<file path="src/rtl/simple_axi_cmd_sequencer_pkg.sv">
// rtl/simple_axi_cmd_sequencer_pkg.sv - shared codes for the command sequencer
// Contents: master i_rw codes, transfer size codes, response status codes,
//           sequencer FSM state encodings, command legality helper.
package simple_axi_cmd_sequencer_pkg;

  // Master i_rw encoding
  localparam logic [1:0] RW_IDLE  = 2'b00;
  localparam logic [1:0] RW_WRITE = 2'b01;
  localparam logic [1:0] RW_READ  = 2'b10;

  // Transfer size: bytes = 1 << size
  localparam logic [2:0] SIZE_BYTE  = 3'd0;
  localparam logic [2:0] SIZE_HALF  = 3'd1;
  localparam logic [2:0] SIZE_WORD  = 3'd2;
  localparam logic [2:0] SIZE_DWORD = 3'd3;

  // Response status
  localparam logic [1:0] STAT_OK      = 2'b00;
  localparam logic [1:0] STAT_ERROR   = 2'b01;
  localparam logic [1:0] STAT_INVALID = 2'b10;
  localparam logic [1:0] STAT_TIMEOUT = 2'b11;

  // Sequencer FSM states
  localparam logic [2:0] ST_IDLE  = 3'd0;
  localparam logic [2:0] ST_ISSUE = 3'd1;
  localparam logic [2:0] ST_WAIT  = 3'd2;
  localparam logic [2:0] ST_CLEAR = 3'd3;
  localparam logic [2:0] ST_RESP  = 3'd4;

  // A command is illegal when its size code is unknown or its address is
  // not naturally aligned to the transfer size. Only the low three address
  // bits can matter, since the largest transfer is eight bytes.
  function automatic logic cmd_illegal(input logic [2:0] size, input logic [2:0] addr_lo);
    case (size)
      SIZE_BYTE:  return 1'b0;
      SIZE_HALF:  return addr_lo[0];
      SIZE_WORD:  return |addr_lo[1:0];
      SIZE_DWORD: return |addr_lo[2:0];
      default:    return 1'b1;
    endcase
  endfunction

endpackage

</file>
<file path="src/rtl/simple_axi_sync_fifo.sv">
// rtl/simple_axi_sync_fifo.sv - synchronous FIFO with flop storage and show-ahead head
// Ports: clk/rst (async, active-high); push/din write side; pop/dout read side,
//        dout always presents the oldest entry; full/empty/count status.
module simple_axi_sync_fifo #(
  parameter int WIDTH = 8,
  parameter int DEPTH = 4
) (
  input  logic                     clk,
  input  logic                     rst,
  input  logic                     push,
  input  logic [WIDTH-1:0]         din,
  input  logic                     pop,
  output logic [WIDTH-1:0]         dout,
  output logic                     full,
  output logic                     empty,
  output logic [$clog2(DEPTH):0]   count
);

  localparam int AW = $clog2(DEPTH);

  logic [WIDTH-1:0] mem [DEPTH];
  logic [AW-1:0]    wr_ptr;
  logic [AW-1:0]    rd_ptr;
  logic [AW:0]      cnt;
  logic             do_push;
  logic             do_pop;

  // Writes into a full FIFO and reads from an empty one are ignored.
  assign do_push = push & ~full;
  assign do_pop  = pop & ~empty;

  always_ff @(posedge clk) begin
    if (do_push) begin
      mem[wr_ptr] <= din;
    end
  end

  // DEPTH is a power of two, so the pointers wrap naturally.
  always_ff @(posedge clk or posedge rst) begin
    if (rst) begin
      wr_ptr <= '0;
      rd_ptr <= '0;
      cnt    <= '0;
    end else begin
      if (do_push) begin
        wr_ptr <= wr_ptr + AW'(1);
      end
      if (do_pop) begin
        rd_ptr <= rd_ptr + AW'(1);
      end
      case ({do_push, do_pop})
        2'b10:   cnt <= cnt + (AW+1)'(1);
        2'b01:   cnt <= cnt - (AW+1)'(1);
        default: cnt <= cnt;
      endcase
    end
  end

  assign full  = (cnt == (AW+1)'(DEPTH));
  assign empty = (cnt == '0);
  assign count = cnt;
  assign dout  = mem[rd_ptr];

endmodule

</file>
<file path="src/rtl/simple_axi_cmd_sequencer.sv">
// rtl/simple_axi_cmd_sequencer.sv - buffered command front-end for simple_axi_master
// Ports: i_clk/i_rst (async, active-high)
//        s_cmd_*  : command input (valid/ready), read/size/addr/wdata/tag
//        m_rsp_*  : response output (valid/ready), rdata/tag/status
//        o_rw/o_size/o_addr/o_wdata/o_clear : drive to the master
//        i_rdata/i_wait/i_done/i_error/i_invalid : status from the master
//        o_busy   : work pending or in progress
module simple_axi_cmd_sequencer
  import simple_axi_cmd_sequencer_pkg::*;
#(
  parameter int DEPTH   = 4,
  parameter int TAG_W   = 4,
  parameter int TIMEOUT = 1024
) (
  input  logic             i_clk,
  input  logic             i_rst,
  input  logic             s_cmd_valid,
  output logic             s_cmd_ready,
  input  logic             s_cmd_read,
  input  logic [2:0]       s_cmd_size,
  input  logic [31:0]      s_cmd_addr,
  input  logic [63:0]      s_cmd_wdata,
  input  logic [TAG_W-1:0] s_cmd_tag,
  output logic             m_rsp_valid,
  input  logic             m_rsp_ready,
  output logic [63:0]      m_rsp_rdata,
  output logic [TAG_W-1:0] m_rsp_tag,
  output logic [1:0]       m_rsp_status,
  output logic [2:0]       o_size,
  output logic [31:0]      o_addr,
  output logic [63:0]      o_wdata,
  output logic [1:0]       o_rw,
  output logic             o_clear,
  input  logic [63:0]      i_rdata,
  input  logic             i_wait,
  input  logic             i_done,
  input  logic             i_error,
  input  logic             i_invalid,
  output logic             o_busy
);

  localparam int ENTRY_W = 1 + 3 + 32 + 64 + TAG_W;
  localparam int CNT_W   = $clog2(TIMEOUT);
  localparam logic [CNT_W-1:0] TMO_LAST = CNT_W'(TIMEOUT - 1);

  logic [2:0]             state;
  logic [CNT_W-1:0]       tmo_cnt;

  logic                   fifo_push;
  logic                   fifo_pop;
  logic                   fifo_full;
  logic                   fifo_empty;
  logic [$clog2(DEPTH):0] fifo_count;
  logic [ENTRY_W-1:0]     head;

  logic                   head_read;
  logic [2:0]             head_size;
  logic [31:0]            head_addr;
  logic [63:0]            head_wdata;
  logic [TAG_W-1:0]       head_tag;
  logic                   head_bad;
  logic                   start;
  logic                   flag;

  assign s_cmd_ready = ~fifo_full;
  assign fifo_push   = s_cmd_valid & s_cmd_ready;

  simple_axi_sync_fifo #(
    .WIDTH (ENTRY_W),
    .DEPTH (DEPTH)
  ) u_cmd_fifo (
    .clk   (i_clk),
    .rst   (i_rst),
    .push  (fifo_push),
    .din   ({s_cmd_read, s_cmd_size, s_cmd_addr, s_cmd_wdata, s_cmd_tag}),
    .pop   (fifo_pop),
    .dout  (head),
    .full  (fifo_full),
    .empty (fifo_empty),
    .count (fifo_count)
  );

  assign head_read  = head[ENTRY_W-1];
  assign head_size  = head[ENTRY_W-2 -: 3];
  assign head_addr  = head[ENTRY_W-5 -: 32];
  assign head_wdata = head[TAG_W+63 -: 64];
  assign head_tag   = head[TAG_W-1:0];
  assign head_bad   = cmd_illegal(head_size, head_addr[2:0]);

  // A new command is only taken while the master is not still busy.
  assign start = (state == ST_IDLE) & ~fifo_empty & ~i_wait;
  assign flag  = i_done | i_error | i_invalid;

  // The head entry stays in the FIFO for the whole transfer so its tag and
  // direction are available at completion; it leaves on CLEAR, or right
  // away when rejected locally.
  assign fifo_pop = (start & head_bad) | (state == ST_CLEAR);

  assign o_busy = (state != ST_IDLE) | (fifo_count != '0);

  always_ff @(posedge i_clk or posedge i_rst) begin
    if (i_rst) begin
      state        <= ST_IDLE;
      tmo_cnt      <= '0;
      o_rw         <= RW_IDLE;
      o_size       <= '0;
      o_addr       <= '0;
      o_wdata      <= '0;
      o_clear      <= 1'b0;
      m_rsp_valid  <= 1'b0;
      m_rsp_rdata  <= '0;
      m_rsp_tag    <= '0;
      m_rsp_status <= STAT_OK;
    end else begin
      case (state)
        ST_IDLE: begin
          if (start) begin
            if (head_bad) begin
              // Rejected without ever touching the master.
              m_rsp_status <= STAT_INVALID;
              m_rsp_rdata  <= '0;
              m_rsp_tag    <= head_tag;
              m_rsp_valid  <= 1'b1;
              state        <= ST_RESP;
            end else begin
              o_rw    <= head_read ? RW_READ : RW_WRITE;
              o_size  <= head_size;
              o_addr  <= head_addr;
              o_wdata <= head_wdata;
              state   <= ST_ISSUE;
            end
          end
        end

        ST_ISSUE: begin
          // A master that completes without ever raising i_wait is also
          // treated as having accepted the request.
          if (i_wait | flag) begin
            o_rw    <= RW_IDLE;
            tmo_cnt <= '0;
            state   <= ST_WAIT;
          end
        end

        ST_WAIT: begin
          if (flag) begin
            if (i_invalid) begin
              m_rsp_status <= STAT_INVALID;
            end else if (i_error) begin
              m_rsp_status <= STAT_ERROR;
            end else begin
              m_rsp_status <= STAT_OK;
            end
            m_rsp_rdata <= (!i_invalid && !i_error && head_read) ? i_rdata : '0;
            o_clear     <= 1'b1;
            state       <= ST_CLEAR;
          end else if (tmo_cnt == TMO_LAST) begin
            m_rsp_status <= STAT_TIMEOUT;
            m_rsp_rdata  <= '0;
            o_clear      <= 1'b1;
            state        <= ST_CLEAR;
          end else begin
            tmo_cnt <= tmo_cnt + CNT_W'(1);
          end
        end

        ST_CLEAR: begin
          o_clear     <= 1'b0;
          m_rsp_tag   <= head_tag;
          m_rsp_valid <= 1'b1;
          state       <= ST_RESP;
        end

        ST_RESP: begin
          if (m_rsp_ready) begin
            m_rsp_valid <= 1'b0;
            state       <= ST_IDLE;
          end
        end

        default: begin
          state <= ST_IDLE;
        end
      endcase
    end
  end

endmodule

</file>
<file path="config.mk">
export PLATFORM = ihp-sg13g2
export DESIGN_NAME = simple_axi_cmd_sequencer
export DESIGN_NICKNAME = d
export VERILOG_FILES = /design/src/rtl/simple_axi_cmd_sequencer_pkg.sv /design/src/rtl/simple_axi_sync_fifo.sv /design/src/rtl/simple_axi_cmd_sequencer.sv
export SDC_FILE = /design/constraint.sdc
export NUM_CORES = 1
export LEC_CHECK = 0
export ABC_AREA = 1
export BUFFER_PORTS_ARGS = -buffer_cell sg13g2_buf_1
export CAP_MARGIN = 10
export CORE_ASPECT_RATIO = 0.5
export CORE_MARGIN = 35
export CORE_UTILIZATION = 55
export DETAILED_ROUTE_END_ITERATION = 10
export PLACE_DENSITY = 0.81
export SETUP_SLACK_MARGIN = 0.02
export SYNTH_ARGS = -nofsm -noshare
export SYNTH_HDL_FRONTEND = slang
export SYNTH_SLANG_ARGS = --single-unit
export TNS_END_PERCENT = 1
</file>
<file path="constraint.sdc">
create_clock -name i_clk -period 5.2 [get_ports i_clk]
set_input_delay 1.04 -clock i_clk [delete_from_list [all_inputs] [get_ports i_clk]]
set_output_delay 1.04 -clock i_clk [all_outputs]
set_load 0.03 [all_outputs]
</file>
==> summary.txt, run 1 <==
Clock tree
  • Clock-pin slew on the worst setup and hold paths: 0.02 ns
  • CTS sink count: a little over 600
  • CTS Buf Count: 94
  • CTS tree: built
  • Hold_buf cts: 0
  • Post-CTS Setup Inserts: 0
  • Later-pin clock latency in the skew report: between 0.3 and 0.4 ns
  • Post-cts sizing count: 0
  • H-tree depth: 4
  • CTS Buffer Depth: 3
  • Clock root buffer: buf_16

Synthesis
  • Area contributors post-synth: dfrbpq_1 61%, o21ai_1 14%, nand2_1 7.8%, mux2_1 3.7%, inv_1 3.4%
  • Post-synth top area share: slightly above 60%
  • Post-synth top cells: 777 x o21ai_1, 609 x dfrbpq_1, 526 x nand2_1
  • Cell taking the most area after synthesis: dfrbpq_1
  • Avg Inst Size Synth: 17.21 sq um
  • Seq/Total Area, Yosys: between 60 and 70%
  • Synth Flop Type: dfrbpq_1
  • Number of synthesis warnings: 1
  • Most common cell in the netlist: o21ai_1
  • Synth cell types: 30
  • Post-synthesis cell area: 48780 sq um
  • Post-Syn Instances: 2834
  • Yosys reg bits: between 600 and 700

Setup path
  • Worst Reg-to-Reg Cells: 15
  • Worst setup EP type: flip-flop
  • WP buf/inv: 9
  • Crit path top cell by count: buf_1
  • Critical Path Fanout Max: 8
  • Critical Path Max Stage Delay: 0.26 ns
  • FF-to-FF End: o_wdata[53]
  • Worst EP required: 5.40 ns
  • RR Startpoint: u_cmd_fifo.rd_ptr[0]
  • Startpoint class of the critical path: flip-flop
  • Critical Path, Cell by Cell: inv_1, buf_1, buf_1, buf_1, nand2_1, a22oi_1, nand2_1, nand2_1, inv_1, nand2_1, buf_1, buf_2, buf_1, buf_1, mux2_1
  • Crit Path Class: flip-flop to flip-flop
  • R2R Setup Slk: 2.48 ns
  • Critical Path AT: 2.92 ns
  • Cell family with most CP delay: buffers and inverters
  • Crit-path slowest cell: buf_1

Drt
  • Antenna Violating Nets Remaining: 0
  • Via density: about 5.8
  • Routed wire per std cell: between 20 and 30 um
  • Remaining DRCs: 0
  • Vias post-DR: around 22000
  • Drt total wl: 101700 um
  • Number of DRC markers in iteration 0: between 1000 and 1500
  • Drt first pass iters: 5

Cells and area
  • P&R area growth vs syn: 21.18%
  • Number of diodes: 0
  • Fraction of layout cells with a size suffix above 1: roughly 3.3%
  • Filler cells: a little under 4000
  • Design Area, Final: 59110 sq um
  • Final nets: between 3000 and 4000

Timing
  • Slew Limit Fails: 0
  • Max Freq: 0.3678 GHz
  • Max-fanout violation count: 1
  • Slew of the pin with the lowest slew margin: roughly 0.43 ns
  • Final setup vio count: 0
  • Tmin final: 2.719 ns
  • Total negative slack: 0 ns
  • PnR worst setup slack: around 2.5 ns
  • RSZ-0062 raised after global routing: no
  • Final Hold Vio Count: 0
  • Skew final: around 0.0083 ns
  • Fin crit share: a little over half
  • Worst relative slew slack: between 80% and 90%

Floorplanning
  • Core ar.: 85930 sq um
  • Die Span X: approximately 500 um
  • Die footprint: 137800 sq um
  • IO Count: 351
  • Chip height: 280.6 um
  • N_taps: 0
  • Site Rows: 54
  • Initial cell density of the core: 56.77%

Placement
  • IO Port Bufs: between 300 and 400
  • Final GP Congestion: between 0.5 and 0.6
  • DP Area: approximately 55000 sq um
  • Dpl ws: ~2.3 ns
  • DP Wirelength: 79990 um

Global routing
  • Vias in the first global route: around 22000
  • GRT Util Overall: a little under a tenth
  • Initial antenna violation count: 0
  • First-pass GRT wire length: between 150000 and 200000 um
  • Grt ovf: 0
  • Pin count of the biggest net entering global routing: 17

Power
  • Pwr Density: between 300 and 400 nW/um^2
  • Lkg Pwr: slightly above 2000 nW
  • Worst IR Drop VDD: 9.090 mV

Run status
  • Failing checks: fanout limit
  • Status: complete, but fails checks

Min path
  • WHS Path Cells: 1
  • WHS Endpoint: o_size[2]
  • Hold Crit Start: o_size[2]
  • Hold WC Path Type: flip-flop to flip-flop

Job
  • Max-cap violations: 0
-- state kept, by name (all words and copies together), names as in the netlist, 2 cells and up --
signal and flops:
tmo_cnt 10, u_cmd_fifo.wr_ptr 2, o_addr 32, m_rsp_rdata 64, state 3, o_size 3
m_rsp_tag 4, o_rw 2, m_rsp_status 2, u_cmd_fifo.rd_ptr 2, u_cmd_fifo.mem 416, o_wdata 64
u_cmd_fifo.count 3
-- metal layers --
metal   vias to the layer above  global-route usage, %  wire (um)
Metal1                    11240                      -          -
Metal2                     9972                  25.79      60170
Metal3                      626                  12.47      37220
Metal4                        4                 0.2461       4269
Metal5                        -                      0         68
-- worst max path at each step --
stage                         startpoint                    end  slack (ns)  cells past startpoint
global route        u_cmd_fifo.rd_ptr[1]            o_wdata[53]        2.22                     17
floorplan                          i_rst         m_rsp_rdata[0]        0.68                      1
detailed placement           s_cmd_valid  u_cmd_fifo.mem[0][58]        2.34                     11
global placement             s_cmd_valid  u_cmd_fifo.mem[0][52]        2.41                     10
CTS                 u_cmd_fifo.rd_ptr[0]            o_wdata[53]        2.47                     15
finish              u_cmd_fifo.rd_ptr[0]            o_wdata[53]        2.48                     15
-- per-stage QoR --
stage	hold WS, ns	cells	power, W	util, %
2_1_floorplan	0.2657	3249	0.01310	-
3_3_place_gp	0.2684	3695	0.01421	63.62
3_5_place_dp	0.2705	3695	0.01443	63.62
4_1_cts	0.2812	3794	0.01861	68.80
5_1_grt	0.2970	3794	0.01943	68.80
6_report	0.2798	3794	0.01855	68.80
-- cells by family (layout without fill, tap and decap cells) --
logic type      after synthesis  count (layout)  synth area share [%]
mux                         100             100                 3.720
simple gates                713             713                 11.00
flops                       609             609                 61.16
other cells                   1             416               0.01488
buf+inv                     503            1048                 7.134
compound gates              904             904                 16.85
xor+xnor                      4               4                0.1190
-- worst reg2reg max path, delay by kind of cell (launching register included) --
family,cells,stage delay (ns)
AOI/OAI and AO/OA,1,0.12
buffers and inverters,9,1.64
muxes,1,0.22
and+or+nand+nor,4,0.40
DFF,1,0.22
-- area by class of cell --
type / instances / area, sq um / area share (%)
Multi-Input combinational cell: 1721 / 15460 / 26.15
Timing Repair Buffer: 644 / 4678 / 7.913
Sequential cell: 609 / 29830 / 50.47
Clock inverter: 1 / 5.443 / 0.009208
Tie cell: 416 / 3019 / 5.107
Inverter: 305 / 1673 / 2.830
Clock buffer: 98 / 4445 / 7.520
-- cell usage in the layout (no fill, tap or decap), types with 14 or more instances in the layout --
cell / Yosys / final
o21ai_1: 777 / 777
buf_1: 130 / 642
dfrbpq_1: 609 / 609
nand2_1: 526 / 526
tiehi: 1 / 416
inv_1: 302 / 303
nor2_1: 120 / 120
a21oi_1: 118 / 118
mux2_1: 100 / 100
buf_16: 4 / 98
nand3_1: 17 / 17
nand2_2: 14 / 14
-- where the power goes --
| part | total (W) | internal [W] | switching [W] |
|---|---|---|---|
| logic | 0.00471 | 0.00164 | 0.00307 |
| clock network | 0.00412 | 0.00274 | 0.00138 |
| registers | 0.00973 | 0.00906 | 0.000662 |
| total | 0.0186 | 0.0134 | 0.00511 |
(Power assumes the default switching activity.)
==> inputs of run 2 (changes only) <==
- clock period: 5.2 -> 2.58 ns (I/O delays scaled with it)
==> summary.txt, run 2 (synthesis gave the netlist of run 1 again) <==
Run status
  • Status: complete, but fails checks
  • Failing checks: fanout limit

Setup path
  • Critical Path, Cell by Cell: inv_4, buf_1, nand2_1, nor2_1, nor2_1, nand2_1, nand2_1, nand2_1, nand2_1, inv_1, nand2_1, buf_1, buf_1, mux2_1
  • Critical Path Max Stage Delay: 0.40 ns (+0.14 ns)
  • Worst Reg-to-Reg Cells: 14 (-1)
  • WP buf/inv: 5 (-4)
  • Worst setup EP type: flip-flop
  • R2R Setup Slk: 0.33 ns (-2.16 ns)
  • Crit Path Class: flip-flop to flip-flop
  • Startpoint class of the critical path: flip-flop
  • Worst path depth: 14 (-1)
  • Critical Path AT: 2.46 ns (-0.46 ns)
  • Worst setup path end: o_wdata[25]
  • Worst EP required: 2.79 ns (-2.61 ns)
  • Crit-path slowest cell: nand2_1
  • CP Launch Point: u_cmd_fifo.rd_ptr[1]
  • FF-to-FF End: o_wdata[25]
  • RR Startpoint: u_cmd_fifo.rd_ptr[1]
  • Cell family with most CP delay: simple AND/OR/NAND/NOR gates
  • Critical Path Fanout Max: 8 (unchanged)
  • Crit path top cell by count: nand2_1

Placement
  • Final GP Congestion: 0.5519 (+2.2%)
  • DP Wirelength: 78910 um (-1.3%)
  • DP Area: 55030 sq um (+0.67%)
  • IO Port Bufs: 350 (unchanged)

Drt
  • Via density: 5.727 (-0.52%)
  • Drt total wl: 101600 um (about the same)
  • Number of DRC markers in iteration 0: 1127 (-11%)
  • Vias post-DR: 21960 (+0.53%)
  • Routed wire per std cell: 26.51 um (-1.1%)
  • Antenna Violating Nets Remaining: 0 (unchanged)
  • Metal4 WL post-DR: 3683 um (-14%)
  • Drt first pass iters: 5 (unchanged)
  • Metal3 WL: 38300 um (+2.9%)
  • Remaining DRCs: 0 (unchanged)
  • DRT Metal2 WL: 59640 um (-0.87%)
  • Highest routed layer: Metal4

Floorplanning
  • IO Count: 351 (unchanged)
  • Chip height: 280.6 um (unchanged)
  • N_taps: 0 (unchanged)
  • Site Rows: 54 (unchanged)
  • Die Span X: 491.2 um (unchanged)
  • Die footprint: 137800 sq um (unchanged)
  • Initial cell density of the core: 56.77% (unchanged)
  • Core ar.: 85930 sq um (unchanged)

Clock tree
  • H-tree depth: 4 (unchanged)
  • Post-cts sizing count: 0 (unchanged)
  • Hold_buf cts: 0 (unchanged)
  • CTS Buffer Depth: 3 (unchanged)
  • CTS tree: built
  • CTS sink count: 609 (unchanged)
  • Clock-pin slew on the worst setup and hold paths: 0.02 ns (about the same)
  • Clock root buffer: buf_16
  • Later-pin clock latency in the skew report: 0.33 ns (about the same)
  • Post-CTS Setup Inserts: 0 (unchanged)
  • CTS Buf Count: 94 (unchanged)

Cells and area
  • P&R area growth vs syn: 21.93%
  • Util after Layout: 69.22% (+0.42 points)
  • Area of the multi-input gates: 15460 sq um (unchanged)
  • Final nets: 4007 (+1.0%)
  • Largest regs: u_cmd_fifo.mem: 416 flops, m_rsp_rdata: 64 flops, o_wdata: 64 flops
  • Filler cells: 3872 (-1.3%)
  • Design Area, Final: 59480 sq um (+0.62%)
  • Top reg by flops: u_cmd_fifo.mem
  • Number of diodes: 0 (unchanged)
  • Most frequent cells in the layout: 777 x o21ai_1, 668 x buf_1, 609 x dfrbpq_1, 526 x nand2_1, 416 x tiehi
  • Sequential cell area: 29830 sq um (unchanged)
  • Commonest non-fill, non-tap cell in the layout: o21ai_1
  • Fraction of layout cells with a size suffix above 1: 3.625% (+0.36 points)
  • Max reg flops: 416 (unchanged)

Job
  • Max-cap violations: 0 (unchanged)

Timing
  • Max Freq: 0.4435 GHz (+21%)
  • Final Hold Vio Count: 0 (unchanged)
  • Max-fanout violation count: 1 (unchanged)
  • Slew of the pin with the lowest slew margin: 0.4763 ns (+0.04308 ns)
  • Skew final: 0.008181 ns (-0.0001564 ns)
  • Total negative slack: 0 ns (unchanged)
  • Worst relative slew slack: 81.00% (-1.7 points)
  • RSZ-0062 raised after global routing: no
  • Slew Limit Fails: 0 (unchanged)
  • Tmin final: 2.255 ns (-0.4640 ns)
  • Fin crit share: 87.39% (+35 points)
  • Final setup vio count: 0 (unchanged)

Global routing
  • Vias in the first global route: 21850 (+0.67%)
  • Pin count of the biggest net entering global routing: 17 (unchanged)
  • GRT Util Overall: 9.230% (-0.031 points)
  • Initial antenna violation count: 0 (unchanged)
  • First-pass GRT wire length: 154300 um (-0.25%)
  • Grt ovf: 0 (unchanged)

Min path
  • Hold WC Path Type: flip-flop to flip-flop

Power
  • Total power: 0.03750 W (+100%)
  • Worst IR Drop VDD: 18.01 mV (+98%)
  • Pwr Density: 630.5 nW/um^2 (+100%)
  • Lkg Pwr: 2060 nW (-0.10%)
run 2: changes by cell type in the layout (fill, tap and decap cells not counted):
| cell | before | now |
|---|---|---|
| buf_1 | 642 | 668 |
| buf_2 | 2 | 9 |
| buf_4 | 0 | 6 |
| buf_8 | 0 | 1 |
| inv_1 | 303 | 302 |
| inv_2 | 1 | 2 |
run 2: cell type report:
class | count | share of cell area (%)
clock buffers | 98 | 7.474
multi-input cells | 1721 | 25.99
flip-flops and latches | 609 | 50.16
repair buffers | 684 | 8.474
tie cells | 416 | 5.076
clock inverters | 1 | 0.009152
inverters | 305 | 2.816
run 2: metrics by stage:
stage	hold slack, ns	worst slack, ns	std cells
finish	0.2841	0.3253	3834
detailed placement	0.2795	0.3447	3735
floorplan	0.2657	0.1931	3249
global route	0.2856	0.1359	3834
CTS	0.2721	0.3115	3834
global placement	0.2758	0.3870	3735
run 2: per-layer routing:
metal / vias to the layer above / global-route usage, %
Metal2: 10090 / 25.40
Metal5: - / 0
Metal4: 0 / 0.1914
Metal3: 540 / 12.71
Metal1: 11330 / -
run 2: power by group:
group | internal [W] | switching [W]
Clock | 0.00551 | 0.00278
Sequential | 0.0183 | 0.00133
Combinational | 0.00337 | 0.00622
run 2: how the worst min path moves through the flow:
| stage | startpoint | end | slack [ns] | depth (start not counted) |
|---|---|---|---|---|
| global route | i_rdata[12] | m_rsp_rdata[12] | 0.29 | 3 |
| finish | m_rsp_rdata[28] | m_rsp_rdata[28] | 0.28 | 2 |
| detailed placement | m_rsp_status[0] | m_rsp_status[0] | 0.28 | 2 |
| global placement | m_rsp_rdata[7] | m_rsp_rdata[7] | 0.28 | 2 |
| floorplan | u_cmd_fifo.mem[3][0] | u_cmd_fifo.mem[3][0] | 0.27 | 2 |
| CTS | i_rdata[12] | m_rsp_rdata[12] | 0.27 | 3 |
run 2: worst min-delay path: cells and delay by family (launching register included):
family	cells	cell delay [ns]
flip-flops	1	0.17
AO/OA/AOI/OAI	1	0.04
AND/OR/NAND/NOR	1	0.04
